Note: the PDK is modified. The flow below ran on ASAP7 with modified .lib files, in which the cells' delays, pin capacitances and power were randomly rescaled. The results are therefore not those of the original ASAP7. The other PDK files (.lef, .gds, wire RC) are unchanged.

### config.mk
export PLATFORM = asap7
export DESIGN_NAME = vfpu_lod_arbiter
export DESIGN_NICKNAME = d
export VERILOG_FILES = /design/src/rtl/vfpu_lod_arbiter.sv
export SDC_FILE = /design/constraint.sdc
export NUM_CORES = 1
export LEC_CHECK = 0
export BC_NLDM_LIB_FILES = /design/modified/asap7sc7p5t_AO_RVT_FF_nldm_211120.lib /design/modified/asap7sc7p5t_INVBUF_RVT_FF_nldm_220122.lib /design/modified/asap7sc7p5t_OA_RVT_FF_nldm_211120.lib /design/modified/asap7sc7p5t_SIMPLE_RVT_FF_nldm_211120.lib /design/modified/asap7sc7p5t_SEQ_RVT_FF_nldm_220123.lib
export CAP_MARGIN = 25
export CELL_PAD_IN_SITES_DETAIL_PLACEMENT = 2
export CELL_PAD_IN_SITES_GLOBAL_PLACEMENT = 2
export CORE_MARGIN = 0.5
export CORE_UTILIZATION = 39
export CORNER = BC
export DETAILED_ROUTE_END_ITERATION = 8
export DONT_BUFFER_PORTS = 1
export PLACE_DENSITY = 0.86
export SYNTH_ARGS = -nofsm -noshare
export SYNTH_HDL_FRONTEND = slang
export SYNTH_SLANG_ARGS = --single-unit
### constraint.sdc
# times in ps, capacitances in fF
create_clock -name clk_i -period 410 [get_ports clk_i]
set_input_delay 41 -clock clk_i [delete_from_list [all_inputs] [get_ports clk_i]]
set_output_delay 41 -clock clk_i [all_outputs]
set_load 2 [all_outputs]
### src/rtl/vfpu_lod_arbiter.sv
// Shared leading-one detector with a NUM_REQ:1 arbiter and a single-entry result register.
// Define VFPU_LOD_ARB_FIXED_PRIO_EN for fixed priority (lowest index wins); default is round-robin.
module vfpu_lod_arbiter #(
  parameter int unsigned WIDTH   = 32,
  parameter int unsigned NUM_REQ = 4,
  localparam int unsigned IDW    = (NUM_REQ > 1) ? $clog2(NUM_REQ) : 1,
  localparam int unsigned LW     = $clog2(WIDTH)
) (
  input  logic                       clk_i,
  input  logic                       rst_i,
  input  logic [NUM_REQ-1:0]         req_valid_i,
  output logic [NUM_REQ-1:0]         req_ready_o,
  input  logic [NUM_REQ*WIDTH-1:0]   req_data_i,
  output logic                       resp_valid_o,
  input  logic                       resp_ready_i,
  output logic [IDW-1:0]             resp_id_o,
  output logic [LW-1:0]              resp_index_o,
  output logic                       resp_no_ones_o,
  output logic                       busy_o
);

  typedef enum logic {EMPTY, FULL} state_t;

  state_t           state, state_nxt;
  logic [WIDTH-1:0] req_data [NUM_REQ];
  logic [WIDTH-1:0] operand;
  logic [IDW-1:0]   grant_id;
  logic             grant_any;
  logic             slot_free;
  logic             accept;
  logic [LW-1:0]    lod_index;
  logic             lod_none;

  for (genvar g = 0; g < NUM_REQ; g++) begin : g_unpack
    assign req_data[g] = req_data_i[g*WIDTH +: WIDTH];
  end

`ifdef VFPU_LOD_ARB_FIXED_PRIO_EN
  always_comb begin
    grant_any = 1'b0;
    grant_id  = '0;
    for (int unsigned k = 0; k < NUM_REQ; k++) begin
      if (!grant_any && req_valid_i[IDW'(k)]) begin
        grant_any = 1'b1;
        grant_id  = IDW'(k);
      end
    end
  end
`else
  logic [IDW-1:0] ptr;
  int unsigned    rr_idx;

  // Search upward from the pointer, wrapping at NUM_REQ.
  always_comb begin
    grant_any = 1'b0;
    grant_id  = '0;
    rr_idx    = 0;
    for (int unsigned k = 0; k < NUM_REQ; k++) begin
      rr_idx = (32'(ptr) + k) % NUM_REQ;
      if (!grant_any && req_valid_i[IDW'(rr_idx)]) begin
        grant_any = 1'b1;
        grant_id  = IDW'(rr_idx);
      end
    end
  end

  always_ff @(posedge clk_i) begin
    if (rst_i) begin
      ptr <= '0;
    end else if (accept) begin
      ptr <= (grant_id == IDW'(NUM_REQ - 1)) ? '0 : grant_id + IDW'(1);
    end
  end
`endif

  assign operand = req_data[grant_id];

  // Leading one counted from the MSB; all-zero operand yields index 0.
  always_comb begin
    lod_index = '0;
    lod_none  = 1'b1;
    for (int unsigned i = 0; i < WIDTH; i++) begin
      if (lod_none && operand[LW'(WIDTH - 1 - i)]) begin
        lod_none  = 1'b0;
        lod_index = LW'(i);
      end
    end
  end

  assign resp_valid_o = (state == FULL);
  assign slot_free    = (state == EMPTY) | (resp_valid_o & resp_ready_i);
  assign accept       = slot_free & grant_any & ~rst_i;
  assign busy_o       = resp_valid_o | (|req_valid_i);

  always_comb begin
    for (int unsigned k = 0; k < NUM_REQ; k++) begin
      req_ready_o[k] = accept && (grant_id == IDW'(k));
    end
  end

  always_ff @(posedge clk_i) begin
    if (rst_i) begin
      state <= EMPTY;
    end else begin
      state <= state_nxt;
    end
  end

  always_comb begin
    state_nxt = state;
    if (accept) begin
      state_nxt = FULL;
    end else if (state == FULL && resp_ready_i) begin
      state_nxt = EMPTY;
    end
  end

  always_ff @(posedge clk_i) begin
    if (rst_i) begin
      resp_id_o      <= '0;
      resp_index_o   <= '0;
      resp_no_ones_o <= 1'b0;
    end else if (accept) begin
      resp_id_o      <= grant_id;
      resp_index_o   <= lod_index;
      resp_no_ones_o <= lod_none;
    end
  end

endmodule

### asap7_excerpts/config.mk
# Some lines of asap7/config.mk
# The design's config.mk overrides what is set with ?=.
export DONT_USE_CELLS          = *x1p*_ASAP7* *xp*_ASAP7*
export DONT_USE_CELLS          += SDF* ICG*
export IO_PLACER_H             ?= M4
export IO_PLACER_V             ?= M5
export PLACE_DENSITY ?= 0.60
export MIN_ROUTING_LAYER       ?= M2
export MIN_CLK_ROUTING_LAYER   ?= M4
export MAX_ROUTING_LAYER       ?= M7
### asap7_excerpts/tech.lef
# Some lines of asap7/lef/asap7_tech_1x_201209.lef
LAYER M1
  TYPE ROUTING ;
  DIRECTION VERTICAL ;
  PITCH 0.036 ;
  WIDTH 0.018 ;
END M1
LAYER M2
  TYPE ROUTING ;
  DIRECTION HORIZONTAL ;
  WIDTH 0.018 ;
  PITCH 0.045 0.036 ;
END M2
LAYER M3
  TYPE ROUTING ;
  DIRECTION VERTICAL ;
  PITCH 0.036 ;
  WIDTH 0.018 ;
END M3
LAYER M4
  TYPE ROUTING ;
  DIRECTION HORIZONTAL ;
  PITCH 0.048 ;
  WIDTH 0.024 ;
END M4
LAYER M5
  TYPE ROUTING ;
  DIRECTION VERTICAL ;
  PITCH 0.048 ;
  WIDTH 0.024 ;
END M5
LAYER M6
  TYPE ROUTING ;
  DIRECTION HORIZONTAL ;
  PITCH 0.064 ;
  WIDTH 0.032 ;
END M6
LAYER M7
  TYPE ROUTING ;
  DIRECTION VERTICAL ;
  PITCH 0.064 ;
  WIDTH 0.032 ;
  TYPE ROUTING ;
  DIRECTION VERTICAL ;
END M7
# Some lines of asap7/lef/asap7sc7p5t_28_R_1x_220121a.lef
SITE asap7sc7p5t
  CLASS CORE ;
  SIZE 0.054 BY 0.270 ;
END asap7sc7p5t
### asap7_excerpts/setRC.tcl
# Some lines of asap7/setRC.tcl
# Resistance in kohm and capacitance in fF, per um of wire. Final timing uses extracted values instead.
set_layer_rc -layer M2 -resistance 4.62311E-02 -capacitance 1.84542E-01
set_layer_rc -layer M3 -resistance 3.63251E-02 -capacitance 1.53955E-01
set_layer_rc -layer M4 -resistance 2.03083E-02 -capacitance 1.89434E-01
set_layer_rc -layer M5 -resistance 1.93005E-02 -capacitance 1.71593E-01
set_layer_rc -layer M6 -resistance 1.18619E-02 -capacitance 1.76146E-01
set_layer_rc -layer M7 -resistance 1.25311E-02 -capacitance 1.47030E-01
set_wire_rc -signal -resistance 3.23151E-02 -capacitance 1.73323E-01
set_wire_rc -clock -resistance 5.13971E-02 -capacitance 1.44549E-01
### asap7_excerpts/modified/cells.lib
/* modified .lib (not the original values) */
/* Excerpt of the modified library that the flow read. It holds, for a selection of cell families,
   the type with the most total area after synthesis (run 1). Some cells of the worst setup path
   after synthesis (run 1) are included. Some of that path's arcs have their delay table, with only
   the index points near the path's slews and loads. Of an arc's conditions, only those that set its
   delay on the path are kept. The other tables are samples, cut to their first index points. All
   files have the units and conditions of the first. Other cells, attributes and tables are omitted.
   */
/* /design/modified/asap7sc7p5t_AO_RVT_FF_nldm_211120.lib (modified) */
library (asap7sc7p5t_AO_RVT_FF_nldm_211120) {
  delay_model : table_lookup;
  capacitive_load_unit (1,ff);
  leakage_power_unit : "1pW";
  time_unit : "1ps";
  voltage_unit : "1V";
  input_threshold_pct_fall : 50;
  input_threshold_pct_rise : 50;
  nom_voltage : 0.77;
  output_threshold_pct_fall : 50;
  output_threshold_pct_rise : 50;
  slew_lower_threshold_pct_fall : 10;
  slew_lower_threshold_pct_rise : 10;
  slew_upper_threshold_pct_fall : 90;
  slew_upper_threshold_pct_rise : 90;
  lu_table_template (delay_template_7x7_x1) {
    variable_1 : input_net_transition;
    variable_2 : total_output_net_capacitance;
  }
  power_lut_template (power_template_7x7_x1) {
    variable_1 : input_transition_time;
    variable_2 : total_output_net_capacitance;
  }
  cell (AO211x2_ASAP7_75t_R) {
    area : 0.23328;
    leakage_power () {
      value : 189.599;
    }
    pin (Y) {
      direction : output;
      function : "(A1 * A2) + (B) + (C)";
      max_capacitance : 92.16;
      timing () {
        related_pin : "B";
        timing_sense : positive_unate;
        timing_type : combinational;
        when : "(A1 * !A2 * !C)";
        cell_fall (delay_template_7x7_x1) {
          index_1 ("5, 10");
          index_2 ("1.44, 2.88");
          values ( \
            "20.3142, 23.313", \
            "21.6853, 24.667" \
          );
        }
      }
      internal_power () {
        related_pin : "C";
        when : "(!A1 * !A2 * !B)";
        rise_power (power_template_7x7_x1) {
          index_1 ("5, 10, 20");
          index_2 ("1.44, 2.88, 5.76");
          values ( \
            "0.108716, 0.114055, 0.120642", \
            "0.102422, 0.10737, 0.113948", \
            "0.0967518, 0.0999848, 0.104952" \
          );
        }
      }
    }
    pin (A1) {
      direction : input;
      capacitance : 1.11892;
      rise_capacitance : 1.10149;
      fall_capacitance : 1.11892;
    }
    pin (A2) {
      direction : input;
      capacitance : 1.06029;
      rise_capacitance : 1.05022;
      fall_capacitance : 1.06029;
    }
    pin (B) {
      direction : input;
      capacitance : 1.01224;
      rise_capacitance : 0.995084;
      fall_capacitance : 1.01224;
    }
    pin (C) {
      direction : input;
      capacitance : 1.05735;
      rise_capacitance : 1.05735;
      fall_capacitance : 1.0551;
    }
  }
}
/* /design/modified/asap7sc7p5t_INVBUF_RVT_FF_nldm_220122.lib (modified) */
library (asap7sc7p5t_INVBUF_RVT_FF_nldm_211120) {
  lu_table_template (delay_template_7x7_x1) {
    variable_1 : input_net_transition;
    variable_2 : total_output_net_capacitance;
  }
  cell (BUFx2_ASAP7_75t_R) {
    area : 0.0729;
    leakage_power () {
      value : 124.379;
    }
    pin (Y) {
      direction : output;
      function : "A";
      max_capacitance : 92.16;
    }
    pin (A) {
      direction : input;
      capacitance : 0.675139;
      rise_capacitance : 0.675139;
      fall_capacitance : 0.674746;
    }
  }
  cell (BUFx6f_ASAP7_75t_R) {
    area : 0.1458;
    pin (Y) {
      direction : output;
      function : "A";
      max_capacitance : 184.32;
      timing () {
        related_pin : "A";
        timing_sense : positive_unate;
        timing_type : combinational;
        cell_fall (delay_template_7x7_x1) {
          index_1 ("10, 20, 40, 80");
          index_2 ("5.76, 11.52, 23.04");
          values ( \
            "14.3847, 17.0352, 21.6932", \
            "17.3613, 19.9632, 24.6186", \
            "21.6864, 24.409, 29.1648", \
            "27.776, 30.704, 35.6262" \
          );
        }
      }
    }
    pin (A) {
      direction : input;
      capacitance : 1.5598;
      rise_capacitance : 1.5598;
      fall_capacitance : 1.55566;
    }
  }
  cell (INVx1_ASAP7_75t_R) {
    area : 0.04374;
    leakage_power () {
      value : 56.7522;
    }
    pin (Y) {
      direction : output;
      function : "!A";
      max_capacitance : 46.08;
      timing () {
        related_pin : "A";
        timing_sense : negative_unate;
        timing_type : combinational;
        cell_rise (delay_template_7x7_x1) {
          index_1 ("5, 10");
          index_2 ("0.72, 1.44, 2.88");
          values ( \
            "4.22141, 5.82654, 8.96965", \
            "5.42272, 7.19338, 10.3223" \
          );
        }
      }
    }
    pin (A) {
      direction : input;
      capacitance : 0.758925;
      rise_capacitance : 0.758883;
      fall_capacitance : 0.758925;
    }
  }
}
/* /design/modified/asap7sc7p5t_OA_RVT_FF_nldm_211120.lib (modified) */
library (asap7sc7p5t_OA_RVT_FF_nldm_211120) {
  lu_table_template (delay_template_7x7_x1) {
    variable_1 : input_net_transition;
    variable_2 : total_output_net_capacitance;
  }
  power_lut_template (power_template_7x7_x1) {
    variable_1 : input_transition_time;
    variable_2 : total_output_net_capacitance;
  }
  cell (OA211x2_ASAP7_75t_R) {
    area : 0.11664;
    leakage_power () {
      value : 213.148;
    }
    pin (Y) {
      direction : output;
      function : "(A1 * B * C) + (A2 * B * C)";
      max_capacitance : 92.16;
      internal_power () {
        related_pin : "C";
        when : "(!A1 * A2 * B)";
        rise_power (power_template_7x7_x1) {
          index_1 ("5, 10");
          index_2 ("1.44, 2.88");
          values ( \
            "0.203172, 0.208483", \
            "0.201288, 0.206419" \
          );
        }
      }
    }
    pin (A1) {
      direction : input;
      capacitance : 0.654811;
      rise_capacitance : 0.649333;
      fall_capacitance : 0.654811;
    }
    pin (A2) {
      direction : input;
      capacitance : 0.690207;
      rise_capacitance : 0.689781;
      fall_capacitance : 0.690207;
    }
    pin (B) {
      direction : input;
      capacitance : 0.528791;
      rise_capacitance : 0.528791;
      fall_capacitance : 0.520652;
    }
    pin (C) {
      direction : input;
      capacitance : 0.541186;
      rise_capacitance : 0.541186;
      fall_capacitance : 0.531362;
    }
  }
  cell (OA31x2_ASAP7_75t_R) {
    area : 0.2187;
    pin (Y) {
      direction : output;
      function : "(A1 * B1) + (A2 * B1) + (A3 * B1)";
      max_capacitance : 92.16;
      timing () {
        related_pin : "A1";
        timing_sense : positive_unate;
        timing_type : combinational;
        cell_rise (delay_template_7x7_x1) {
          index_1 ("5, 10, 20");
          index_2 ("1.44, 2.88, 5.76");
          values ( \
            "17.2619, 19.5504, 23.3798", \
            "18.3479, 20.6446, 24.4676", \
            "20.7745, 23.06, 26.8667" \
          );
        }
      }
    }
    pin (A1) {
      direction : input;
      capacitance : 1.182;
      rise_capacitance : 1.16006;
      fall_capacitance : 1.182;
    }
    pin (A2) {
      direction : input;
      capacitance : 1.18721;
      rise_capacitance : 1.16796;
      fall_capacitance : 1.18721;
    }
    pin (A3) {
      direction : input;
      capacitance : 1.40201;
      rise_capacitance : 1.40201;
      fall_capacitance : 1.40009;
    }
    pin (B1) {
      direction : input;
      capacitance : 0.672958;
      rise_capacitance : 0.672958;
      fall_capacitance : 0.663854;
    }
  }
}
/* /design/modified/asap7sc7p5t_SIMPLE_RVT_FF_nldm_211120.lib (modified) */
library (asap7sc7p5t_SIMPLE_RVT_FF_nldm_250407) {
  lu_table_template (delay_template_7x7) {
    variable_1 : input_net_transition;
    variable_2 : total_output_net_capacitance;
  }
  cell (AND3x1_ASAP7_75t_R) {
    area : 0.08748;
    cell_leakage_power : 123.806;
    leakage_power () {
      value : 123.806;
    }
    pin (Y) {
      direction : output;
      function : "(A * B * C)";
      max_capacitance : 46.08;
    }
    pin (A) {
      direction : input;
      capacitance : 0.855852;
      rise_capacitance : 0.854673;
      fall_capacitance : 0.855852;
    }
    pin (B) {
      direction : input;
      capacitance : 0.802306;
      rise_capacitance : 0.802306;
      fall_capacitance : 0.787672;
    }
    pin (C) {
      direction : input;
      capacitance : 0.845496;
      rise_capacitance : 0.845496;
      fall_capacitance : 0.829856;
    }
  }
  cell (AND4x1_ASAP7_75t_R) {
    area : 0.10206;
    pin (Y) {
      direction : output;
      function : "(A * B * C * D)";
      max_capacitance : 46.08;
      timing () {
        related_pin : "B";
        timing_sense : positive_unate;
        timing_type : combinational;
        cell_rise (delay_template_7x7) {
          index_1 ("10, 20");
          index_2 ("0.72, 1.44");
          values ( \
            "21.0356, 23.8927", \
            "22.9846, 25.8355" \
          );
        }
      }
    }
    pin (A) {
      direction : input;
      capacitance : 0.861443;
      rise_capacitance : 0.859868;
      fall_capacitance : 0.861443;
    }
    pin (B) {
      direction : input;
      capacitance : 0.804155;
      rise_capacitance : 0.804155;
      fall_capacitance : 0.790344;
    }
    pin (C) {
      direction : input;
      capacitance : 0.801865;
      rise_capacitance : 0.801865;
      fall_capacitance : 0.786828;
    }
    pin (D) {
      direction : input;
      capacitance : 0.825373;
      rise_capacitance : 0.825373;
      fall_capacitance : 0.809381;
    }
  }
  cell (NAND2x1_ASAP7_75t_R) {
    area : 0.08748;
    cell_leakage_power : 108.804;
    leakage_power () {
      value : 108.804;
    }
    pin (Y) {
      direction : output;
      function : "(!A) + (!B)";
      max_capacitance : 46.08;
      timing () {
        related_pin : "A";
        timing_sense : negative_unate;
        timing_type : combinational;
        cell_rise (delay_template_7x7) {
          index_1 ("5, 10");
          index_2 ("0.72, 1.44");
          values ( \
            "6.35905, 8.0009", \
            "7.70306, 9.35472" \
          );
        }
      }
    }
    pin (A) {
      direction : input;
      capacitance : 1.29478;
      rise_capacitance : 1.29478;
      fall_capacitance : 1.25437;
    }
    pin (B) {
      direction : input;
      capacitance : 1.29666;
      rise_capacitance : 1.29473;
      fall_capacitance : 1.29666;
    }
  }
  cell (NOR2x1_ASAP7_75t_R) {
    area : 0.08748;
    cell_leakage_power : 45.8729;
    leakage_power () {
      value : 45.8729;
    }
    pin (Y) {
      direction : output;
      function : "(!A * !B)";
      max_capacitance : 46.08;
      timing () {
        related_pin : "A";
        timing_sense : negative_unate;
        timing_type : combinational;
        cell_rise (delay_template_7x7) {
          index_1 ("5, 10, 20");
          index_2 ("0.72, 1.44");
          values ( \
            "4.87375, 6.23068", \
            "5.74918, 7.14942", \
            "6.87701, 8.54648" \
          );
        }
      }
    }
    pin (A) {
      direction : input;
      capacitance : 1.24196;
      rise_capacitance : 1.20013;
      fall_capacitance : 1.24196;
    }
    pin (B) {
      direction : input;
      capacitance : 1.25878;
      rise_capacitance : 1.25878;
      fall_capacitance : 1.25654;
    }
  }
  cell (OR2x2_ASAP7_75t_R) {
    area : 0.08748;
    cell_leakage_power : 148.451;
    leakage_power () {
      value : 148.451;
    }
    pin (Y) {
      direction : output;
      function : "(A) + (B)";
      max_capacitance : 92.16;
      timing () {
        related_pin : "A";
        timing_sense : positive_unate;
        timing_type : combinational;
        cell_rise (delay_template_7x7) {
          index_1 ("5, 10, 20");
          index_2 ("1.44, 2.88");
          values ( \
            "17.2833, 20.1332", \
            "19.1717, 22.0143", \
            "22.7309, 25.5734" \
          );
        }
      }
    }
    pin (A) {
      direction : input;
      capacitance : 0.591343;
      rise_capacitance : 0.578356;
      fall_capacitance : 0.591343;
    }
    pin (B) {
      direction : input;
      capacitance : 0.589203;
      rise_capacitance : 0.589203;
      fall_capacitance : 0.588615;
    }
  }
  cell (XNOR2x2_ASAP7_75t_R) {
    area : 0.16038;
    cell_leakage_power : 163.627;
    leakage_power () {
      value : 163.627;
    }
    pin (Y) {
      direction : output;
      function : "(A * B) + (!A * !B)";
      max_capacitance : 92.16;
      timing () {
        related_pin : "A";
        timing_sense : non_unate;
        timing_type : combinational;
        cell_rise (delay_template_7x7) {
          index_1 ("5, 10, 20");
          index_2 ("1.44, 2.88, 5.76");
          values ( \
            "14.1, 15.6418, 18.41", \
            "14.8857, 16.4312, 19.1965", \
            "16.2608, 17.8043, 20.5768" \
          );
        }
      }
    }
    pin (A) {
      direction : input;
      capacitance : 1.32033;
      rise_capacitance : 1.31251;
      fall_capacitance : 1.32033;
    }
    pin (B) {
      direction : input;
      capacitance : 1.23749;
      rise_capacitance : 1.23749;
      fall_capacitance : 1.12022;
    }
  }
}
/* /design/modified/asap7sc7p5t_SEQ_RVT_FF_nldm_220123.lib (modified) */
library (asap7sc7p5t_SEQ_RVT_FF_nldm_220123) {
  lu_table_template (delay_template_7x7) {
    variable_1 : input_net_transition;
    variable_2 : total_output_net_capacitance;
  }
  power_lut_template (passive_power_template_7x1) {
    variable_1 : input_transition_time;
  }
  cell (DFFHQNx1_ASAP7_75t_R) {
    area : 0.2916;
    leakage_power () {
      value : 186.866;
    }
    pin (QN) {
      direction : output;
      function : "IQN";
      max_capacitance : 46.08;
      timing () {
        related_pin : "CLK";
        timing_sense : non_unate;
        timing_type : rising_edge;
        cell_rise (delay_template_7x7) {
          index_1 ("5, 10");
          index_2 ("1.44, 2.88, 5.76, 11.52");
          values ( \
            "44.5034, 51.0395, 61.9794, 81.1294", \
            "46.3432, 52.8866, 63.8512, 83.0168" \
          );
        }
      }
    }
    pin (CLK) {
      direction : input;
      capacitance : 0.605532;
      rise_capacitance : 0.600241;
      fall_capacitance : 0.605532;
      internal_power () {
        when : "(!D * !QN)";
        fall_power (passive_power_template_7x1) {
          index_1 ("5, 10");
          values ( \
            "0.569352, 0.564756" \
          );
        }
      }
    }
    pin (D) {
      direction : input;
      capacitance : 0.720766;
      rise_capacitance : 0.720766;
      fall_capacitance : 0.718337;
    }
    ff (IQN,IQNN) {
      clocked_on : "CLK";
      next_state : "!D";
    }
  }
}
(results with the modified .lib)
# Use of the excerpt's cells after synthesis (run 1)
[synth_cells_by_type] cell="AO211x2" count=56 area_um2=13.064
[synth_cells_by_type] cell="OA211x2" count=73 area_um2=8.515
[synth_cells_by_type] cell="DFFHQNx1" count=11 area_um2=3.208
[synth_cells_by_type] cell="NAND2x1" count=28 area_um2=2.449
[synth_cells_by_type] cell="BUFx2" count=22 area_um2=1.604
[synth_cells_by_type] cell="INVx1" count=19 area_um2=0.831
[synth_cells_by_type] cell="AND3x1" count=8 area_um2=0.700
[synth_cells_by_type] cell="AND4x1" count=6 area_um2=0.612
[synth_cells_by_type] cell="BUFx6f" count=3 area_um2=0.437
[synth_cells_by_type] cell="OA31x2" count=2 area_um2=0.437
[synth_cells_by_type] cell="OR2x2" count=5 area_um2=0.437
[synth_cells_by_type] cell="NOR2x1" count=2 area_um2=0.175
[synth_cells_by_type] cell="XNOR2x2" count=1 area_um2=0.160
[synth_cells_by_type] cell="types not in the excerpt (20)" count=94 area_um2=11.168
[synth_cells_by_type] cell="all cells" count=330 area_um2=43.798

# Slew, load and delay along the worst setup path after synthesis (run 1)
# No wires, ideal clock.
[synth_path_start] kind="reg2reg" launch_clk_at_ps=0.0
[synth_path_arcs] cell="DFFHQNx1" pins="CLK to QN" edge_in_out="rise to rise" in_slew_ps=0.0 fanout=5 load_cap_fF=5.27 cell_delay_ps=58.2 t_out_ps=58.2
[synth_path_arcs] cell="AOI221x1" pins="A1 to Y" edge_in_out="rise to fall" in_slew_ps=47.1 fanout=3 load_cap_fF=3.54 cell_delay_ps=43.7 t_out_ps=101.9
[synth_path_arcs] cell="BUFx6f" pins="A to Y" edge_in_out="fall to fall" in_slew_ps=59.0 fanout=10 load_cap_fF=9.20 cell_delay_ps=26.3 t_out_ps=128.2
[synth_path_arcs] cell="BUFx6f" pins="A to Y" edge_in_out="fall to fall" in_slew_ps=12.4 fanout=10 load_cap_fF=7.02 cell_delay_ps=15.7 t_out_ps=143.9
[synth_path_arcs] cell="OA211x2" pins="A2 to Y" edge_in_out="fall to fall" in_slew_ps=9.1 fanout=1 load_cap_fF=1.01 cell_delay_ps=18.4 t_out_ps=162.3
[synth_path_arcs] cell="AO211x2" pins="B to Y" edge_in_out="fall to fall" in_slew_ps=8.3 fanout=2 load_cap_fF=2.70 cell_delay_ps=23.8 t_out_ps=186.1
[synth_path_arcs] cell="AOI22x1" pins="B2 to Y" edge_in_out="fall to rise" in_slew_ps=13.3 fanout=3 load_cap_fF=3.27 cell_delay_ps=20.9 t_out_ps=207.1
[synth_path_arcs] cell="AND4x2" pins="A to Y" edge_in_out="rise to rise" in_slew_ps=32.3 fanout=5 load_cap_fF=3.92 cell_delay_ps=35.5 t_out_ps=242.6
[synth_path_arcs] cell="AND4x1" pins="B to Y" edge_in_out="rise to rise" in_slew_ps=19.8 fanout=2 load_cap_fF=1.37 cell_delay_ps=25.5 t_out_ps=268.1
[synth_path_arcs] cell="AND4x1" pins="D to Y" edge_in_out="rise to rise" in_slew_ps=14.3 fanout=1 load_cap_fF=1.16 cell_delay_ps=24.1 t_out_ps=292.2
[synth_path_arcs] cell="OA31x2" pins="A1 to Y" edge_in_out="rise to rise" in_slew_ps=13.1 fanout=1 load_cap_fF=0.72 cell_delay_ps=18.0 t_out_ps=310.2
[synth_path_end] arrival_time_ps=310.2 required_time_ps=392.0 setup_slack_ps=81.8

(results with the modified .lib)
==> run summary, run 1 <==
The run finished with clean final reports. Summing every instance area after synthesis gives 43.80 um^2. The synthesis-stage register bit count was 11; the post-synthesis instance total was 330.

The analysis attributes to cell leakage a power of 36.73 nW. Most common cell after layout, fill and taps aside: OA211x2_ASAP7_75t_R. The launch instance of the worst register-to-register path was ptr[0]$_SDFFE_PP0P_.

The tree is rooted in a BUFx2_ASAP7_75t_R. The total length of routed wires was 1.142 mm. Counting along the longest clock path gives a buffer depth of 2. The logs give 386 for the final standard cell count with taps included and fillers excluded and 30 ps for the latest clock arrival within the worst-skew pair.

Total clock sinks: 11. The remaining max-slew budget at the tightest pin is 64.82%. Of the post-synthesis cell area, the dominant cell type holds 29.83%. The logs give 0 for the final hold violation count and 914.1 um for the total half-perimeter wirelength after legalization and detailed placement. The first-pass iteration count of the detailed router came out at 4. The start-to-end type of the worst setup path was flip-flop to flip-flop. The number of nets in the synthesized netlist is 465. TritonCTS built the clock tree. The hold path startpoint was resp_ready_i.

The worst setup path is launched from a flip-flop. The tools report the peak supply drop as 0.002926 V. The number of pins with negative max-slew slack in the final report is 0. The post-route netlist has 56.17% of its cells at a drive strength greater than 1.

In the global route stage, overall resource usage came out at 9.842%. Worst min-delay path class: primary input to flip-flop. The die is 11.60 um tall. Die width: 11.60 um. The logs give 444 for the post-layout net count and 43 for the pin count of the biggest net entering global routing. Clock-pin slew was measured on the worst setup and hold paths at 17 ps. The max-capacitance violation count was 0; the initial core utilization was 39.50%. The number of port buffers is 0, and the H-tree depth is 1. At the worst endpoint, the required time is 432 ps. The antenna diode instance count is 0, and the post-route antenna net violation count is 0. The detailed router put a total of 419 um of wire on M2. The die area came out at 134.5 um^2. In this run the core area contains 39 standard-cell rows. The instance count after placement with tap cells included was 382. The power density normalized to cell area is 6665 nW/um^2. The via density per instance works out to 9.065. The accumulated negative setup slack is 0 ps, and the highest clock rate is 2.694 GHz. The proportion of synthesized chip area in sequential cells is 7.324%. The total length of routed M3 wires was 533 um; the number of global-route vias before repair was 3523. The run gives 39.92% as the final core area utilization. Yosys synthesis warning count: 1. Of all cell types, the one taking the most synthesized area is AO211x2_ASAP7_75t_R. The run gives 33 as the count of different cell masters after synthesis. Setup violations remaining at the end of the flow were counted as 0. The final critical-path required period was 371.2 ps; the count of boundary I/O pins was 149. At the pin with the least slew margin, the transition time is 112.6 ps. Of the available clock period, the critical path in the final layout requires 90.54%. The number of design-rule violations left by the first detailed-router iteration is 65, and the remaining design rule violation count is 0.

Routability-driven placement finished with a final weighted congestion of 0.5673. In the layout the commonest cells are OA211x2_ASAP7_75t_R (73), AO211x2_ASAP7_75t_R (56), NAND2x1_ASAP7_75t_R (28). Data arrives at the worst endpoint at 393 ps. Post-CTS timing repair inserted 0 buffers for setup. In the post-synthesis netlist, the biggest area contributors are AO211x2_ASAP7_75t_R (30%), OA211x2_ASAP7_75t_R (19%), DFFHQNx1_ASAP7_75t_R (7.3%), NAND2x1_ASAP7_75t_R (5.6%), AOI22x1_ASAP7_75t_R (4.0%).

On the final layout, the worst clock skew is 1.862 ps. The wire length per cell was 2.959 um. The area of the core region is 110.9 um^2, and the count of hold buffers inserted by post-cts repair is 0. In this run the worst path has a maximum fanout of 42. Detailed routing inserted a total of 3499 vias. The most critical setup path has its startpoint at ptr[0]$_SDFFE_PP0P_. The tools report the first-pass GRT wire length as 1.729 mm. Setup repair after global routing left no endpoint under its margin. The element type at the critical path end was a flip-flop. Summed over all nets, wire length on M4 after detailed routing comes to 109 um. Compared with the post-synthesis result, the final layout area differs by 1.066%.

The post-cts gate resize count is 0. The clock buffer count from CTS was 3; the average instance area after synthesis was 0.1327 um^2. For this run the aggregate overflow at the end of global routing stands at 0.
## Yosys cell counts, drive strengths merged
master  instances
AND2            7
AND3            8
OR4             1
AO221           1
AO222           1
AO32            6
AO211          56
OA211          73
AO21           15
NOR2            2
OA31            2
AOI211          7
AND4            8
OAI21           4
NAND2          28
OA221           1
OA21            9
BUF            37
OR3             4
OR2             5
AND5            1
INV            19
XNOR2           1
AO22            4
DFFHQN         11
AOI21           3
OAI22           3
AOI221          1
AOI22          12
## final timing paths
check                                 endpoint  slack, ps  depth (start not counted)
hold reg to reg      resp_id_o[0]$_SDFFE_PP0P_         43                          1
setup / recovery  resp_index_o[1]$_SDFFE_PP0P_         39                         10
setup reg to reg  resp_index_o[1]$_SDFFE_PP0P_         39                         10
hold / removal       resp_valid_o$_SDFFE_PP0P_         13                          2
## flip-flops by register name, indices dropped and copies added, names as in the netlist
name,cells
resp_valid_o,1
resp_id_o,2
resp_no_ones_o,1
resp_index_o,5
ptr,2
## report_power, final
part,switching [mW],leakage (nW),internal [mW]
logic,0.157,34.3,0.0754
registers,0.00316,2.17,0.0361
clock network,0.0162,0.249,0.00740
total,0.176,36.7,0.119
## area by class of cell
cell class / count / area [um^2]
clock buffer: 4 / 0.2916
timing repair buffer: 11 / 1.079
sequential: 11 / 3.208
fill: 636 / 66.62
tap: 78 / 2.274
multi-input combinational: 263 / 36.58
inverter: 19 / 0.8311
## worst max-delay path: stages, from the launching register on
cell	delay (ps)
DFFHQNx1_ASAP7_75t_R	66
AOI221x1_ASAP7_75t_R	34
BUFx6f_ASAP7_75t_R	27
BUFx3_ASAP7_75t_R	34
OA211x2_ASAP7_75t_R	28
AO211x2_ASAP7_75t_R	25
AOI22x1_ASAP7_75t_R	23
AND2x2_ASAP7_75t_R	24
AND4x1_ASAP7_75t_R	26
AND4x1_ASAP7_75t_R	25
OA31x2_ASAP7_75t_R	18
## metal layers
| metal | GRT usage, % | vias to the layer above | share of wire [%] |
|---|---|---|---|
| M6 | 0 | 0 | 0 |
| M5 | 3.271 | 0 | 6.9 |
| M4 | 3.998 | 104 | 9.5 |
| M1 | - | 1298 | - |
| M7 | 0 | - | 0 |
| M2 | 20.63 | 1853 | 37 |
| M3 | 20.08 | 244 | 47 |
## logic make-up after synthesis
group	after synthesis	synth area share [%]
compound gates	198	69.54
simple gates	64	13.62
buf+inv	56	9.154
flops	11	7.324
xor+xnor	1	0.3662
## per-stage QoR
stage	hold slack [ps]	area (um^2)	setup WS, ps	power [mW]
floorplan	40.54	43.80	81.79	0.2579
global placement	42.24	43.97	58.93	0.2691
detailed placement	42.32	43.97	53.94	0.2730
CTS	12.92	44.26	57.27	0.2960
global route	11.68	44.26	36.54	0.3076
finish	13.38	44.26	38.79	0.2950
Power figures use the tool's default switching activity.
==> run 2, diff against run 1 <==
--- a/config.mk
+++ b/config.mk
@@ -5,16 +5,17 @@
 export SDC_FILE = /design/constraint.sdc
 export NUM_CORES = 1
 export LEC_CHECK = 0
+export ABC_AREA = 1
 export BC_NLDM_LIB_FILES = /design/modified/asap7sc7p5t_AO_RVT_FF_nldm_211120.lib /design/modified/asap7sc7p5t_INVBUF_RVT_FF_nldm_220122.lib /design/modified/asap7sc7p5t_OA_RVT_FF_nldm_211120.lib /design/modified/asap7sc7p5t_SIMPLE_RVT_FF_nldm_211120.lib /design/modified/asap7sc7p5t_SEQ_RVT_FF_nldm_220123.lib
 export CAP_MARGIN = 25
 export CELL_PAD_IN_SITES_DETAIL_PLACEMENT = 2
 export CELL_PAD_IN_SITES_GLOBAL_PLACEMENT = 2
 export CORE_MARGIN = 0.5
-export CORE_UTILIZATION = 39
+export CORE_UTILIZATION = 36
 export CORNER = BC
 export DETAILED_ROUTE_END_ITERATION = 8
 export DONT_BUFFER_PORTS = 1
-export PLACE_DENSITY = 0.86
+export PLACE_DENSITY = 0.87
 export SYNTH_ARGS = -nofsm -noshare
 export SYNTH_HDL_FRONTEND = slang
 export SYNTH_SLANG_ARGS = --single-unit
(results with the modified .lib)
==> run 2 against run 1 <==
- final area rose by 8.4%
- synthesized cell count rose by 47%
- non-clock buffer count fell by 2
- utilization fell by 1.5 points
- register-to-register slack got worse by 11 ps
- critical path depth rose by 10
- critical path type unchanged
- largest cell class unchanged
==> run summary, run 2 <==
The count of different cell masters after synthesis is 28, and the clock buffer count from CTS is 3. The start-to-end type of the worst setup path was flip-flop to flip-flop. The mapped cell area was 46.48 um^2.

The highest net fanout along the worst path is 56, and the first-pass iteration count of the detailed router is 3. In this design, the critical path's most frequently occurring cell is NOR2x1_ASAP7_75t_R. The number of global-route vias before repair was 3993. The number of port buffers was 0; the die area was 152.8 um^2.

The yosys synthesis warning count was 1. The element type at the critical path end was a flip-flop. Library cell occupying the most area in the post-synthesis netlist: NOR2x1_ASAP7_75t_R. The multi-input combinational cells in the finished layout cover a total of 37.54 um^2. The average instance area after synthesis works out to 0.09604 um^2. The worst min-delay path class is primary input to flip-flop.

The post-detailed-placement cell area was 47.62 um^2. The detailed router placed 3641 vias in this run. The clock passes through at most 2 buffers. Summing all non-filler instances in the final layout gives an area of 48.00 um^2.

For the pin count of the biggest net entering global routing, the log shows 57. Total half-perimeter wirelength after legalization and detailed placement: 999 um. Compared with the post-synthesis result, the final layout area differs by 3.262%.

The remaining max-slew budget at the tightest pin was 59.61%; the count of fill cells added during filler insertion was 864. Die extent in y: 12.36 um. In the synthesized netlist, the number of instances is 484. resp_index_o holds more flip-flops than any other register.

Critical-path cell with the highest stage delay: DFFHQNx1_ASAP7_75t_R. In this run the standard cell core region covers 124.9 um^2. Timing would allow up to 2.614 GHz.

At the pin with the least slew margin, the transition time is 129.3 ps. In this run the core area contains 41 standard-cell rows. Main flop type after synthesis: DFFHQNx1_ASAP7_75t_R. The proportion of synthesized chip area in sequential cells came out at 6.901%. The commonest cells after synthesis are NOR2x1_ASAP7_75t_R (128), NAND2x1_ASAP7_75t_R (92), INVx1_ASAP7_75t_R (68), OA21x2_ASAP7_75t_R (25), OAI21x1_ASAP7_75t_R (24).

The tools report the first-pass GRT wire length as 1.813 mm. The leading cell type by number of instances after synthesis is NOR2x1_ASAP7_75t_R. TritonCTS built the clock tree.

The tools report the max-capacitance violation count as 0. The final hold violation count was 0. For the count of boundary I/O pins, the log shows 149. For the initial core utilization, the log shows 37.20%. The final standard cell count with taps included and fillers excluded was 557. The run gives 0 as the number of pins with negative max-slew slack in the final report.

After synthesis the netlist holds a flip-flop and latch count of 11. For this design, the sink count on the clock tree is 11. At the worst endpoint, the required time is 439 ps. The accumulated negative setup slack was 0 ps; the die width was 12.36 um.

In this design, the stage delay of the slowest critical-path cell is 60 ps. The number of nets produced by synthesis is 619, and the area occupied by registers is 3.208 um^2. The worst setup path is launched from a flip-flop. The post-route antenna net violation count was 0. Data arrives at the worst endpoint at 411 ps.

The library cell used most frequently in the layout, excluding fill and tap cells, is NOR2x1_ASAP7_75t_R. The tools report the number of design-rule violations left by the first detailed-router iteration as 32. The buffer count from post-CTS setup fixing was 0. The post-layout net count was 611. In the final layout, the registers with the most flip-flops are resp_index_o: 5 flops, ptr: 2 flops, resp_id_o: 2 flops.

Instance count after placement with tap cells included: 553. The clock arrives with 1.418 ps of skew. In the layout the commonest cells are NOR2x1_ASAP7_75t_R (128), NAND2x1_ASAP7_75t_R (92), INVx1_ASAP7_75t_R (68). Setup violations remaining at the end of the flow were counted as 0.

After detailed routing, the number of vias per cell comes to 6.537. In the synthesized netlist the async set-or-reset flop fraction comes to 0%. The share of the synthesized area in the top cell type was 24.09%. Post-CTS repair changed the size of 0 cells.

The latest clock arrival within the worst-skew pair came out at 35 ps. The weighted congestion at the end of routability-driven global placement is 0.5756. The routed design could run at a clock period as short as 382.6 ps. The repair_antennas step left the layout with diodes totalling 0. The wire length per cell is 2.065 um. Clock-pin slew was measured on the worst setup and hold paths at 12 ps. The post-route netlist has 20.42% of its cells at a drive strength greater than 1. The flow ran to the end, and the final reports show no timing, DRC or antenna violations. The total length of routed wires is 1.150 mm, and the count of hold buffers inserted by post-cts repair is 0. Remaining design rule violation count: 0. Walking the worst path, the cells encountered are BUFx3 > NOR2x2 > NOR2x1 > INVx1 > NOR2x1 > NAND2x2 > NOR2x1 > OAI21x1 > BUFx24 > NAND2x1 > AND3x1 > NOR2x1 > NOR2x1 > NAND2x1 > NOR2x1 > NAND2x2 > NOR2x1 > AND3x1 > NOR2x1 > NOR2x1. The post-route clock period utilization came out at 93.32%. Yosys attributes the largest share of cell area to NOR2x1_ASAP7_75t_R (24%), NAND2x1_ASAP7_75t_R (17%), DFFHQNx1_ASAP7_75t_R (6.9%), INVx1_ASAP7_75t_R (6.4%), OAI21x1_ASAP7_75t_R (6.0%). The H-tree depth is 1, and the final core area utilization is 38.42%.

The global route total overflow is 0. Setup repair after global routing left no endpoint under its margin. The register with the most flip-flops in the layout has 5 of them. Global routing used 9.121% of the available tracks across all layers. The tree is rooted in a BUFx4_ASAP7_75t_R.
## run 2: worst paths after layout
check / startpoint / to / slack [ps] / cells after the start
setup / recovery: ptr[0]$_SDFFE_PP0P_ / resp_index_o[2]$_SDFFE_PP0P_ / 27 / 20
hold / removal: rst_i / resp_index_o[2]$_SDFFE_PP0P_ / 9 / 2
setup reg to reg: ptr[0]$_SDFFE_PP0P_ / resp_index_o[2]$_SDFFE_PP0P_ / 27 / 20
hold reg to reg: resp_index_o[0]$_SDFFE_PP0P_ / resp_index_o[0]$_SDFFE_PP0P_ / 52 / 2
## run 2: critical path, delay by kind of cell (launching register included)
kind                   cells  cell delay (ps)
AND/OR/NAND/NOR           16              191
buffers and inverters      3               64
flip-flops                 1               60
AO/OA/AOI/OAI              1               14
## run 2: through the flow
step | worst slack, ps | hold slack (ps)
floorplan | 74.63 | 45.89
global placement | 49.45 | 46.80
detailed placement | 44.20 | 46.88
CTS | 48.74 | 8.311
global route | 31.62 | 7.670
finish | 27.38 | 8.581
## run 2: area by class of cell
type / count / share of cell area [%]
Multi-Input combinational cell: 380 / 78.22
Inverter: 71 / 6.592
Tap cell: 82 / 4.982
Timing Repair Buffer: 9 / 2.734
Sequential cell: 11 / 6.683
Clock buffer: 4 / 0.7898
## run 2: logic make-up after synthesis
kind of cell    after synthesis  share of synthesized area, %
compound gates               98                         23.43
simple gates                281                         56.99
buf+inv                      93                         12.33
xor+xnor                      1                        0.3450
flops                        11                         6.901
## run 2: metal layers
layer / GRT usage (%) / wire [um] / up-vias
M7: 0 / 0 / -
M6: 0 / 0 / 0
M5: 2.981 / 84 / 0
M4: 3.109 / 97 / 86
M3: 19.60 / 544 / 207
M2: 18.55 / 423 / 1860
M1: - / - / 1488
Power of run 2 is not shown: default switching activity piles up to over one toggle a cycle in this logic, so the estimate is an artifact.
==> run 3, diff against run 2 <==
==> constraint.sdc (replaced) <==
# times in ps, capacitances in fF
create_clock -name clk_i -period 379 [get_ports clk_i]
set_input_delay 37.9 -clock clk_i [delete_from_list [all_inputs] [get_ports clk_i]]
set_output_delay 37.9 -clock clk_i [all_outputs]
set_load 2 [all_outputs]
(results with the modified .lib)
==> run 3 against run 2 <==
- clock-buffer cell count is the same
- hold slack lost 2.8 ps
- fmax grew 6.2%
- final area grew 0.73%
- final cell count grew 1.1%
- die area is the same
- critical path depth grew 2
==> run summary, run 3 (synthesis results as in run 2) <==
The post-route clock period utilization is 95.10%, and the final setup slack of the worst path is 18.56 ps. At the end of routability-driven placement, the weighted congestion stood at 0.5836. The critical-path cell with the highest stage delay is DFFHQNx1_ASAP7_75t_R. For the number of rows created at floorplan, the log shows 41.

TritonCTS built the clock tree. The max-capacitance violation count was 0. OpenSTA, run right after detailed placement, puts the worst setup slack at 16.89 ps. The floorplan step set the die width to 12.36 um.

At the end of the flow, the number of nets in the layout was 617. On the worst path, the slowest cell contributes a delay of 59 ps. The highest layer touched by signal routing is M5.

After detailed routing, the M3 layer carries 536 um of wire. The count of cells in the finished layout, fillers not included, comes to 563. The tree built by TritonCTS fans out to 11 sinks. The tools report the die area as 152.8 um^2. For this block, the initial DRC count from the detailed router was 38. The number of buffers and inverters on the critical path is 4, and the via density per instance is 6.542. The H-tree depth is 1, and the final critical-path required period is 360.4 ps. For this design the top-level I/O count stands at 149. The detail route stage leaves a number of antenna-violating nets equal to 0. The register with the most flip-flops in the final layout is resp_index_o. Number of port buffers: 0. For the worst-skew pair, the clock arrives at the later sink with an insertion delay of 35 ps. Accumulated negative setup slack: 0 ps. The run finished with clean final reports.

The depth of the most critical reg-to-reg path came out at 22. Area of the core region: 124.9 um^2. Once the floorplan was initialized, standard cells occupied 37.20% of the core. The first-pass iteration count of the detailed router is 3. Compared with the post-synthesis result, the final layout area differs by 4.015%. Combined area of the multi-input logic cells: 37.54 um^2.

For the worst setup path, the data arrival time is 391 ps. The fraction of final layout cells sized beyond drive strength 1 is 21.41%. The clock transition at the registers of the reported paths is 12 ps, and the count of hold buffers inserted by post-cts repair is 0.

The element type at the critical path end was a flip-flop. Worst-margin pin slew: 89.87 ps. Dividing the detail-routed wire length by the instance count gives 2.020 um. Once layout is complete, the utilization of the core stands at 38.70%. The run gives 559 as the instance count after placement with tap cells included.

In the final layout, the registers with the most flip-flops are resp_index_o: 5 flops, ptr: 2 flops, resp_id_o: 2 flops. STA classifies the critical path startpoint as a flip-flop. The final hold violation count is 0.

Grouping stages by cell kind, the critical path spends the most delay in simple AND/OR/NAND/NOR gates. The critical path depth is 22. The total half-perimeter wirelength after legalization and detailed placement is 1.001 mm, and the routed via count is 3683.

The critical path's most frequent cell is NOR2x1_ASAP7_75t_R. The library cells used most frequently in the layout, excluding fill and tap cells, are NOR2x1_ASAP7_75t_R (128), NAND2x1_ASAP7_75t_R (92), INVx1_ASAP7_75t_R (68). For the remaining max-slew budget at the tightest pin, the log shows 71.92%. Based on the critical path, the design can be clocked at up to 2.774 GHz. The count of fill cells added during filler insertion was 879.

Leaving out fill and tap cells, the most frequent cell in the layout is NOR2x1_ASAP7_75t_R. After detailed routing, the total wire length is 1.137 mm. The number of buffers on the longest clock path is 2.

Traced cell by cell, the critical path runs through BUFx3 > NOR2x2 > NOR2x1 > INVx1 > NOR2x1 > NAND2x2 > NOR2x1 > OAI21x1 > BUFx6f > BUFx6f > NAND2x1 > OA211x2 > NOR2x1 > NOR2x1 > NAND2x1 > NOR2x1 > NAND2x2 > NOR2x1 > NAND3x1 > NOR2x1 > NOR2x1 > NOR2x1. The critical path required time came out at 410 ps. CTS placed an instance of BUFx4_ASAP7_75t_R at the clock tree root. Buffer count from post-CTS setup fixing: 0. The tools report the routed length on M2 as 423 um. In this run the worst path has a maximum fanout of 23.

By startpoint and endpoint, the worst setup path is classified as flip-flop to flip-flop. Clock buffer count from CTS: 3. Setup repair after global routing left no endpoint under its margin. The die extent in y is 12.36 um, and the number of failing setup endpoints in the final timing report is 0. The first-pass GRT wire length was 1.796 mm. Counting instances, the worst hold path has a depth of 2. The global route total overflow is 0.

Entering global routing, the biggest net connects 34 pins. The remaining design rule violation count is 0. Number of global-route vias before repair: 3975. The register with the most flip-flops in the layout has 5 of them. The antenna diode instance count is 0, and the overall track demand over capacity in global routing is 8.987%. The number of pins with negative max-slew slack in the final report was 0; the post-cts gate resize count was 0.

Summed over all nets, wire length on M4 after detailed routing comes to 106 um. Across the whole layout, storage elements account for 3.208 um^2. The final worst clock skew came out at 1.362 ps.

The tightest min-delay check is of the primary input to flip-flop type.
## run 3: through the flow
| step | cell area (um^2) | hold slack, ps |
|---|---|---|
| CTS | 48.35 | 5.486 |
| global placement | 47.97 | 43.70 |
| finish | 48.35 | 5.770 |
| detailed placement | 47.97 | 43.92 |
| global route | 48.35 | 4.937 |
| floorplan | 46.48 | 42.79 |
## run 3: path summary, 6_finish.rpt
path,startpoint,to,slack (ps)
worst max-delay path,ptr[0]$_SDFFE_PP0P_,resp_index_o[0]$_SDFFE_PP0P_,19
worst min-delay path,rst_i,resp_index_o[2]$_SDFFE_PP0P_,6
worst max register to register,ptr[0]$_SDFFE_PP0P_,resp_index_o[0]$_SDFFE_PP0P_,19
worst min register to register,resp_index_o[0]$_SDFFE_PP0P_,resp_index_o[0]$_SDFFE_PP0P_,54
## run 3: final cells by class
class,instances,area share (%)
Sequential cell,11,6.634
Tap cell,82,4.946
Timing Repair Buffer,15,3.438
Multi-Input combinational cell,380,77.65
Clock buffer,4,0.7841
Inverter,71,6.544
## run 3: layer usage
layer	global-route usage [%]	vias up
M3	19.34	219
M2	18.85	1875
M1	-	1500
M4	3.057	89
M5	2.263	0
M7	0	-
M6	0	0
## run 3: worst register-to-register path, delay by kind of cell, from the launching register on
kind            cells  stage delay, ps
simple gates       16             172
buf+inv             4              85
flops               1              59
compound gates      2              40
Power of run 3 is left out for the same reason.
